**config.mk**
```make
export PLATFORM = asap7
export DESIGN_NAME = scan_ctrl
export DESIGN_NICKNAME = d
export VERILOG_FILES = /design/src/rtl/scan_ctrl_pkg.sv /design/src/rtl/scan_shreg.sv /design/src/rtl/scan_ctrl.sv
export SDC_FILE = /design/constraint.sdc
export NUM_CORES = 1
export LEC_CHECK = 0
export BUFFER_PORTS_ARGS = -buffer_cell BUFx2_ASAP7_75t_R
export CORE_MARGIN = 3
export CORE_UTILIZATION = 56
export CORNER = WC
export DETAILED_ROUTE_END_ITERATION = 7
export PLACE_DENSITY_LB_ADDON = 0.3
export SYNTH_ARGS = -nofsm -noshare
export SYNTH_HDL_FRONTEND = slang
export SYNTH_SLANG_ARGS = --single-unit
```
**constraint.sdc**
```tcl
# times in ps, capacitances in fF
create_clock -name clk -period 380 [get_ports clk]
set_clock_uncertainty 20 [all_clocks]
set_input_delay 38 -clock clk [delete_from_list [all_inputs] [get_ports clk]]
set_output_delay 38 -clock clk [all_outputs]
set_load 2 [all_outputs]
```
**src/rtl/scan_ctrl_pkg.sv**
```systemverilog
// Shared definitions for the scan test sequencer: FSM state codes,
// default chain length and the bit-counter width rule.
package scan_ctrl_pkg;

  localparam int DEFAULT_CHAIN_LEN = 4;

  localparam int STATE_W = 3;
  localparam logic [STATE_W-1:0] S_IDLE      = 3'd0;
  localparam logic [STATE_W-1:0] S_SHIFT_IN  = 3'd1;
  localparam logic [STATE_W-1:0] S_CAPTURE   = 3'd2;
  localparam logic [STATE_W-1:0] S_SHIFT_OUT = 3'd3;
  localparam logic [STATE_W-1:0] S_DONE      = 3'd4;

  // The counter must be able to represent CHAIN_LEN itself.
  function automatic int cnt_width(input int chain_len);
    return $clog2(chain_len + 1);
  endfunction

endpackage

```
**src/rtl/scan_shreg.sv**
```systemverilog
// Left-shifting register with parallel load and serial input; the MSB is
// the serial output end. Load takes priority over shift.
module scan_shreg
  import scan_ctrl_pkg::*;
#(
  parameter int WIDTH = DEFAULT_CHAIN_LEN
) (
  input  logic             clk,
  input  logic             rst,
  input  logic             load,
  input  logic [WIDTH-1:0] load_val,
  input  logic             shift,
  input  logic             si,
  output logic [WIDTH-1:0] q
);

  logic [WIDTH-1:0] shifted;

  generate
    if (WIDTH == 1) begin : g_single
      assign shifted = si;
    end else begin : g_multi
      assign shifted = {q[WIDTH-2:0], si};
    end
  endgenerate

  always_ff @(posedge clk or negedge rst) begin
    if (!rst) begin
      q <= '0;
    end else if (load) begin
      q <= load_val;
    end else if (shift) begin
      q <= shifted;
    end
  end

endmodule

```
**src/rtl/scan_ctrl.sv**
```systemverilog
// Scan test sequencer: shifts a pattern into a scan chain MSB first, runs one
// capture cycle, shifts the response out and compares it with the expected vector.
module scan_ctrl
  import scan_ctrl_pkg::*;
#(
  parameter int CHAIN_LEN = DEFAULT_CHAIN_LEN
) (
  input  logic                 clk,
  input  logic                 rst,
  input  logic                 start,
  input  logic [CHAIN_LEN-1:0] pattern,
  input  logic [CHAIN_LEN-1:0] expected,
  input  logic                 chain_so,
  output logic                 scan_en,
  output logic                 scan_si,
  output logic                 busy,
  output logic                 done,
  output logic                 pass,
  output logic [CHAIN_LEN-1:0] captured
);

  localparam int CW = cnt_width(CHAIN_LEN);
  localparam logic [CW-1:0] LAST = CW'(CHAIN_LEN - 1);

  logic [STATE_W-1:0]   state_reg, state_next;
  logic [CW-1:0]        cnt_reg, cnt_next;
  logic [CHAIN_LEN-1:0] expected_reg;
  logic [CHAIN_LEN-1:0] ser_q;
  logic [CHAIN_LEN-1:0] resp_q;
  logic                 ser_q_unused;

  logic accept, ser_shift, des_shift, result_load;
  logic scan_en_next, busy_next, done_next;

  // State register and all registered outputs.
  always_ff @(posedge clk or negedge rst) begin
    if (!rst) begin
      state_reg    <= S_IDLE;
      cnt_reg      <= '0;
      scan_en      <= 1'b0;
      busy         <= 1'b0;
      done         <= 1'b0;
      pass         <= 1'b0;
      captured     <= '0;
      expected_reg <= '0;
    end else begin
      state_reg <= state_next;
      cnt_reg   <= cnt_next;
      scan_en   <= scan_en_next;
      busy      <= busy_next;
      done      <= done_next;
      if (accept) begin
        expected_reg <= expected;
      end
      if (result_load) begin
        captured <= resp_q;
        pass     <= (resp_q == expected_reg);
      end
    end
  end

  // Next state; the counter restarts at zero on every state entry.
  always_comb begin
    state_next = state_reg;
    case (state_reg)
      S_IDLE:      if (start) state_next = S_SHIFT_IN;
      S_SHIFT_IN:  if (cnt_reg == LAST) state_next = S_CAPTURE;
      S_CAPTURE:   state_next = S_SHIFT_OUT;
      S_SHIFT_OUT: if (cnt_reg == LAST) state_next = S_DONE;
      S_DONE:      state_next = S_IDLE;
      default:     state_next = S_IDLE;
    endcase

    cnt_next = cnt_reg;
    if (state_next != state_reg) begin
      cnt_next = '0;
    end else if (state_reg == S_SHIFT_IN || state_reg == S_SHIFT_OUT) begin
      cnt_next = cnt_reg + 1'b1;
    end
  end

  // Outputs are decoded from the upcoming state so they register in step with it.
  always_comb begin
    accept       = (state_reg == S_IDLE) && start;
    ser_shift    = (state_reg == S_SHIFT_IN);
    des_shift    = (state_reg == S_SHIFT_OUT);
    result_load  = (state_reg == S_DONE);
    scan_en_next = (state_next == S_SHIFT_IN) || (state_next == S_SHIFT_OUT);
    busy_next    = (state_next != S_IDLE);
    done_next    = (state_reg == S_DONE);
  end

  // Zero fill empties the serializer during SHIFT_IN, so scan_si is 0 from CAPTURE on.
  scan_shreg #(.WIDTH(CHAIN_LEN)) u_serializer (
    .clk      (clk),
    .rst      (rst),
    .load     (accept),
    .load_val (pattern),
    .shift    (ser_shift),
    .si       (1'b0),
    .q        (ser_q)
  );

  scan_shreg #(.WIDTH(CHAIN_LEN)) u_deserializer (
    .clk      (clk),
    .rst      (rst),
    .load     (accept),
    .load_val ('0),
    .shift    (des_shift),
    .si       (chain_so),
    .q        (resp_q)
  );

  assign scan_si      = ser_q[CHAIN_LEN-1];
  assign ser_q_unused = ^ser_q;

endmodule

```
==> results.md, run 1 <==
* Status: finished, final reports clean
* Die X at 11.7 um
* Worst EP arrival at 396 ps
* Crit path required time at 408 ps
* Vias in the first global route at 1149
* Average cell area after synthesis at 0.157 um^2
* Total congestion overflow at 0
* Post-Syn Instances at 116
* Fin nets at 191
* Comb power frac at 0.489
* Switching share of power at 0.360
* Critical Path Source Type: flip-flop
* Maxcap violations at 0
* Slew @ Worst Pin at 160 ps
* First-pass DRT Iterations at 2
* Core Util, Final at 0.743
* CP max stage cell: DFFASRHQNx1
* Fin crit period at 368 ps
* Finish-stage setup viols at 0
* Final Non-Filler Cells at 218
* Worst slew margin at 0.500
* Root Driver: BUFx2
* Ranking of synthesized cells by area: DFFASRHQNx1 52%, XNOR2x2 4.4%, NAND2x1 4.3%
* Area leader, netlist: DFFASRHQNx1
* Core area at 30.6 um^2
* H-tree Lvls at 1
* Worst reg2reg startpoint: state_reg[1]
* Worst-path maximum fanout at 7
* Clock power share at 0.091
* N_diodes at 0
* RSZ-0062 raised after global routing: no
* Sequential power share at 0.420
* Starting DRC count in detailed routing at 22
* DIE AREA at 137 um^2
* Synth warnings at 1
* Endpoint class of the critical path: flip-flop
* VDD IR-drop max at 8.79 mV
* PD cells at 12600 nW/um^2
* Synth unique cells at 29
* Period utilisation layout at 0.968
* Sw Pwr at 103 uW
* Critical R2R Capture: u_serializer.q[2]
* Initial Util at 0.594
* CTS tree: built
* Mean routed wirelength per cell at 1.51 um
* Detailed Route WL at 330 um
* Commonest non-fill, non-tap cell in the layout: BUFx2
* # DRC at 0
* Final Hold Vio Count at 0
* Clk sink count at 25
* Buffer and inverter count on the worst path at 0
* Fraction of layout cells with a size suffix above 1 at 0.404
* First-pass GRT wire length at 528 um
* Clock Path Buffers at 2
* Leakage at 0.205 uW
* Critical Path Max Stage Delay at 137 ps
* Crit path cell chain: AND4x2, NAND2x1, OA211x2, AOI21x1
* Total GRT Usage at 0.0300
* R2R cell count at 4
* Crit path kind: flip-flop to flip-flop
* Number of vias per cell at 5.61
* Top cell type's share of synthesized area at 0.521
* F_max at 2720 MHz
* Most frequent cells in the layout: 44 x BUFx2, 25 x DFFASRHQNx1, 25 x TIEHIx1
* Slew Viols, Final at 0
* Post-Place Cells at 198
* Reg clk slew, reported paths at 64 ps
* Number of routed nets with antenna violations at 0
* # rows at 20
* Die Height at 11.7 um
* Setup TNS at 0 ps
* Buffers on Ports at 20
* Worst min-delay path category: input port to async pin
* Layout area overhead at 25.1%
* HPWL Detailed at 250 um
* Fillers at 163
* Gp weighted congestion at 0.498
* Num CTS Buffers at 3
* Clock latency on the worst-skew pair at 74 ps
* Setup slack, reg-to-reg at 12 ps
* Int Power at 183 uW
* Largest net degree at the start of global routing at 26
* Flops & latches, synth at 25
* # IOs at 21
* Vias at 1224
* Mapped Area at 18.2 um^2
* Delay-heaviest family, CP: flip-flops
* Sequential area share after synthesis at 0.521
==> worst max-delay path by stage <==
stage | to | from | cells past startpoint
finish | u_serializer.q[2] | state_reg[1] | 4
global route | u_serializer.q[1] | state_reg[1] | 4
CTS | u_deserializer.q[0] | state_reg[2] | 5
detailed placement | u_deserializer.q[0] | state_reg[2] | 5
global placement | u_deserializer.q[0] | state_reg[2] | 5
floorplan | u_serializer.q[3] | state_reg[2] | 5
==> per-stage QoR <==
step	hold slack (ps)	setup slack, ps	total power, uW	area [um^2]
floorplan	-10.2	30.8	249	19.2
global placement	54.0	22.2	256	21.3
detailed placement	54.6	19.4	259	21.3
CTS	5.11	10.1	287	22.7
global route	3.48	3.91	298	22.8
finish	0.0948	12.1	287	22.8
==> worst reg2reg max path: stages (launching register included) <==
cell and delay [ps]:
DFFASRHQNx1 137, AND4x2 90, NAND2x1 19, OA211x2 58, AOI21x1 19
==> power by group through the flow <==
stage | Clock [uW] | Sequential, uW | Combinational (uW)
floorplan | 0 | 121 | 129
global placement | 0 | 123 | 133
detailed placement | 0 | 124 | 135
CTS | 26.1 | 121 | 140
global route | 27.4 | 123 | 149
finish | 26.0 | 120 | 140
==> repair_timing <==
action	CTS	global route
setup endpoints to repair	1	1
setup buffers	1	1
endpoints found under the hold margin	33	0
pin swaps	0	0
gates resized for setup	0	1
hold buffers	14	0
==> cell families (layout without fill, tap and decap cells) <==
family,after synthesis,in the layout,synth area share
AO/OA/AOI/OAI,26,26,0.152
XOR/XNOR,5,5,0.0441
buffers and inverters,25,63,0.103
flip-flops,25,25,0.521
other,1,25,0.00240
AND/OR/NAND/NOR,34,34,0.178
==> routing by layer <==
metal,vias up,global-route usage,wire length (um)
M7,-,0,0
M6,0,0,0
M5,0,0.0170,24
M4,15,0.0166,41
M3,78,0.0551,148
M2,661,0.0594,115
M1,470,-,-
==> synth_stat cells, drive strengths merged <==
library cell	count
OR3	3
OR4	1
AOI21	3
AO21	8
INV	18
OR2	2
TIEHI	1
AND3	5
XNOR2	5
NAND2	10
BUF	7
AO32	1
DFFASRHQN	25
AND5	1
OAI22	2
NOR2	8
OAI21	1
AND4	1
OA21	6
AND2	3
OA211	5
==> final cells by class <==
| class | instances | area (um^2) | area share |
|---|---|---|---|
| well taps | 40 | 1.17 | 0.0512 |
| tie cells | 25 | 1.09 | 0.0480 |
| repair buffers | 41 | 3.00 | 0.132 |
| inverters | 18 | 0.904 | 0.0397 |
| flip-flops and latches | 25 | 9.48 | 0.416 |
| clock buffers | 4 | 0.292 | 0.0128 |
| multi-input cells | 65 | 6.82 | 0.300 |
Note: power is estimated with default switching activity, not from simulation.
==> inputs of run 2 (changes only) <==
- CORE_MARGIN: 3 -> unset
==> results.md, run 2 (same netlist as run 1, synthesis figures left out) <==
* Status: finished, final reports clean
* HPWL Detailed at 218 um
* Worst slew margin at 0.515
* Finish-stage setup viols at 0
* CP max stage cell: DFFASRHQNx1
* Leakage at 0.211 uW
* Fin Hold WS at 2.70 ps
* Largest net degree at the start of global routing at 26
* Buffers on Ports at 20
* H-tree Lvls at 1
* Initial Util at 0.594
* Num CTS Buffers at 3
* Root Driver: BUFx2
* Final Non-Filler Cells at 221
* M3 GRT Util at 0.136
* Buffer and inverter count on the worst path at 1
* Clock latency on the worst-skew pair at 74 ps
* Most frequent cells in the layout: 46 x BUFx2, 25 x DFFASRHQNx1, 25 x TIEHIx1
* Crit path cell chain: BUFx2, OR4x2, XNOR2x2, AND2x2
* Layout area overhead at 26.6%
* Vias at 1211
* Crit path required time at 413 ps
* Starting DRC count in detailed routing at 9
* RSZ-0062 raised after global routing: no
* M4 wire length at 27 um
* Fraction of layout cells with a size suffix above 1 at 0.409
* Total congestion overflow at 0
* Delay-heaviest family, CP: flip-flops
* Maxcap violations at 0
* N_diodes at 0
* Worst min-delay path category: input port to async pin
* PD cells at 12700 nW/um^2
* GR Util M2 at 0.136
* # rows at 20
* Crit path kind: flip-flop to flip-flop
* Fillers at 157
* Clock Path Buffers at 2
* Critical Path Max Stage Delay at 132 ps
* Core Util, Final at 0.752
* Vias in the first global route at 1168
* Period utilisation layout at 0.982
* Post-cts resize count at 0
* Slew @ Worst Pin at 155 ps
* Gp weighted congestion at 0.478
* Fin crit period at 373 ps
* First-pass GRT wire length at 501 um
* Worst EP arrival at 406 ps
* Endpoint class of the critical path: flip-flop
* GR Util M4 at 0.0254
* Mean routed wirelength per cell at 1.29 um
* Detailed Route WL at 285 um
* Reg clk slew, reported paths at 62 ps
* Number of routed nets with antenna violations at 0
* Clk sink count at 25
* F_max at 2680 MHz
* GR peak layer: M2
* Critical Path Source Type: flip-flop
* Worst-path maximum fanout at 5
* Number of vias per cell at 5.48
* CTS tree: built
* First-pass DRT Iterations at 2
* Core area at 30.6 um^2
* Fin nets at 194
* DIE AREA at 59.3 um^2
* Total GRT Usage at 0.0666
* Final Hold Vio Count at 0
* Setup TNS at 0 ps
* M2 Wirelength at 99 um
* # IOs at 21
* # DRC at 0
* Post-Place Cells at 202
* VDD IR-drop max at 8.15 mV
* Detail Route M3 WL at 146 um
* Die X at 7.70 um
* Commonest non-fill, non-tap cell in the layout: BUFx2
* Slew Viols, Final at 0
* Die Height at 7.70 um
[run 2: area by class of cell]
cell class,count,area [um^2],share of cell area
sequential,25,9.48,0.411
multi-input combinational,65,6.81,0.296
timing repair buffer,44,3.30,0.143
tie,25,1.09,0.0475
inverter,18,0.904,0.0392
clock buffer,4,0.292,0.0127
tap,40,1.17,0.0506
[run 2: repair_timing]
| item | CTS | global route |
|---|---|---|
| setup endpoints to repair | 2 | 0 |
| setup buffers | 1 | 0 |
| hold buffers | 14 | 0 |
| endpoints found under the hold margin | 33 | 0 |
[run 2: worst paths after layout]
check | start | endpoint | slack (ps) | depth (start not counted)
setup / recovery | state_reg[0] | state_reg[1] | 7 | 4
hold / removal | rst | expected_reg[3] | 3 | 3
setup reg to reg | state_reg[0] | state_reg[1] | 7 | 4
hold reg to reg | u_serializer.q[2] | u_serializer.q[2] | 61 | 1
max in group asynchronous | rst | cnt_reg[0] | 292 | 3
min in group clk | chain_so | u_deserializer.q[0] | 8 | 3
[run 2: stage by stage]
step           cell area [um^2]  setup slack, ps  total power [uW]
2_1_floorplan              19.2             30.8               249
3_3_place_gp               21.7             13.7               261
3_5_place_dp               21.7             8.97               265
4_1_cts                    23.0             9.49               292
5_1_grt                    23.0             2.42               303
6_report                   23.0             6.79               292
[run 2: worst reg2reg max path: stages, from the launching register on]
cell         delay [ps]
DFFASRHQNx1         132
BUFx2                53
OR4x2                75
XNOR2x2              46
AND2x2               28
[run 2: per-layer routing]
layer / share of wire / vias to the layer above
M2: 0.35 / 651
M6: 0 / 0
M7: 0 / -
M4: 0.095 / 16
M1: - / 476
M5: 0.042 / 0
M3: 0.51 / 68
[run 2: report_power, final]
| group | internal [uW] | switching, uW | total [uW] |
|---|---|---|---|
| clock | 8.37 | 17.0 | 25.4 |
| combinational | 81.6 | 65.3 | 147 |
| sequential | 97.2 | 21.9 | 119 |
| total | 187 | 104 | 292 |
==> inputs of run 3 (changes only) <==
- HOLD_SLACK_MARGIN: unset -> 15.0
==> results.md, run 3 (same netlist as run 1, synthesis figures left out) <==
* Status: finished, final reports clean
* Most frequent cells in the layout: 50 x BUFx2, 25 x DFFASRHQNx1, 25 x TIEHIx1
* HPWL Detailed at 218 um
* Clock Path Buffers at 2
* Clock latency on the worst-skew pair at 72 ps
* R2R cell count at 4
* Critical Path Source Type: flip-flop
* Gp weighted congestion at 0.478
* Critical Path Source: state_reg[0]
* M2 Wirelength at 100 um
* # rows at 20
* Clk sink count at 25
* Total congestion overflow at 0
* Slew Viols, Final at 0
* F_max at 2680 MHz
* Setup TNS at 0 ps
* Vias in the first global route at 1199
* Total GRT Usage at 0.0666
* Final Hold Vio Count at 0
* Fillers at 147
* Fraction of layout cells with a size suffix above 1 at 0.422
* Crit path cell chain: BUFx2, OR4x2, XNOR2x2, AND2x2
* Die Height at 7.70 um
* Die X at 7.70 um
* Slew @ Worst Pin at 159 ps
* Critical R2R Capture: state_reg[1]
* Worst-path maximum fanout at 5
* Crit path kind: flip-flop to flip-flop
* Worst min-delay path category: input port to flip-flop
* Mean routed wirelength per cell at 1.31 um
* # DRC at 0
* Number of routed nets with antenna violations at 0
* Fin nets at 198
* DIE AREA at 59.3 um^2
* Finish-stage setup viols at 0
* Worst slew margin at 0.504
* Setup slack, reg-to-reg at 7 ps
* Reg clk slew, reported paths at 62 ps
* Final Non-Filler Cells at 225
* Worst setup path endpoint: state_reg[1]
* Post-Place Cells at 202
* Commonest non-fill, non-tap cell in the layout: BUFx2
* Largest net degree at the start of global routing at 26
* Worst EP arrival at 407 ps
* Period utilisation layout at 0.982
* First-pass GRT wire length at 509 um
* Detail Route M3 WL at 152 um
* Layout area overhead at 28.2%
* Fin Hold WS at 18.1 ps
* Fin crit period at 373 ps
* Core Util, Final at 0.762
* Multi-input gate area in the final layout at 6.81 um^2
* Leakage at 0.215 uW
* First-pass DRT Iterations at 4
* Register Area at 9.48 um^2
* Endpoint class of the critical path: flip-flop
* Initial Util at 0.594
* Starting DRC count in detailed routing at 11
* CTS tree: built
* Maxcap violations at 0
* Vias at 1272
* Crit path required time at 414 ps
* CP max stage cell: DFFASRHQNx1
* N_diodes at 0
* VDD IR-drop max at 7.39 mV
* Num CTS Buffers at 3
* Worst reg2reg startpoint: state_reg[0]
* # IOs at 21
* H-tree Lvls at 1
* Number of vias per cell at 5.65
* M4 wire length at 27 um
* Detailed Route WL at 294 um
* RSZ-0062 raised after global routing: no
* Buffers on Ports at 20
* Core area at 30.6 um^2
* PD cells at 12600 nW/um^2
* Root Driver: BUFx2
* Critical Path Max Stage Delay at 133 ps
-- run 3: through the flow --
step                worst slack, ps  instance area (um^2)  total power, uW
global placement               13.7                  21.7              261
CTS                            9.49                  23.3              293
global route                   2.83                  23.3              303
finish                         7.00                  23.3              293
floorplan                      30.8                  19.2              249
detailed placement             8.97                  21.7              265
-- run 3: worst min-delay path by stage --
stage                start         endpoint  slack, ps  cells after the start
2_1_floorplan          rst             busy        -10                      0
3_3_place_gp   expected[3]  expected_reg[3]         54                      2
3_5_place_dp   expected[3]  expected_reg[3]         55                      2
4_1_cts        expected[3]  expected_reg[3]         15                      4
5_1_grt        expected[1]  expected_reg[1]         15                      4
6_report       expected[0]  expected_reg[0]         18                      4
-- run 3: power by group --
group          internal [uW]  total [uW]  leakage, uW  switching, uW
logic                   82.0         148        0.154           65.8
clock network           8.38        25.6      0.00377           17.2
registers               97.2         119       0.0571           22.0
-- run 3: what timing repair did --
item	CTS	global route
hold buffers	17	1
setup buffers	1	0
setup endpoints to repair	2	0
hold endpoints to repair	34	1
gates resized for setup	0	0
-- run 3: metal layers --
metal | part of all wire | track usage
M5 | 0.044 | 0.0231
M4 | 0.092 | 0.0226
M3 | 0.52 | 0.140
M2 | 0.34 | 0.140
M6 | 0 | 0
M7 | 0 | 0
-- run 3: area by class of cell --
class | instances | area share
inverter | 18 | 0.0388
multi-input combinational | 65 | 0.292
sequential | 25 | 0.406
tie | 25 | 0.0469
clock buffer | 4 | 0.0125
timing repair buffer | 48 | 0.154
tap | 40 | 0.0500
-- run 3: critical path: cells and delay by family (launching register included) --
| kind | cells | cell delay (ps) |
|---|---|---|
| buf+inv | 1 | 53 |
| flops | 1 | 133 |
| xor+xnor | 1 | 46 |
| simple gates | 2 | 102 |
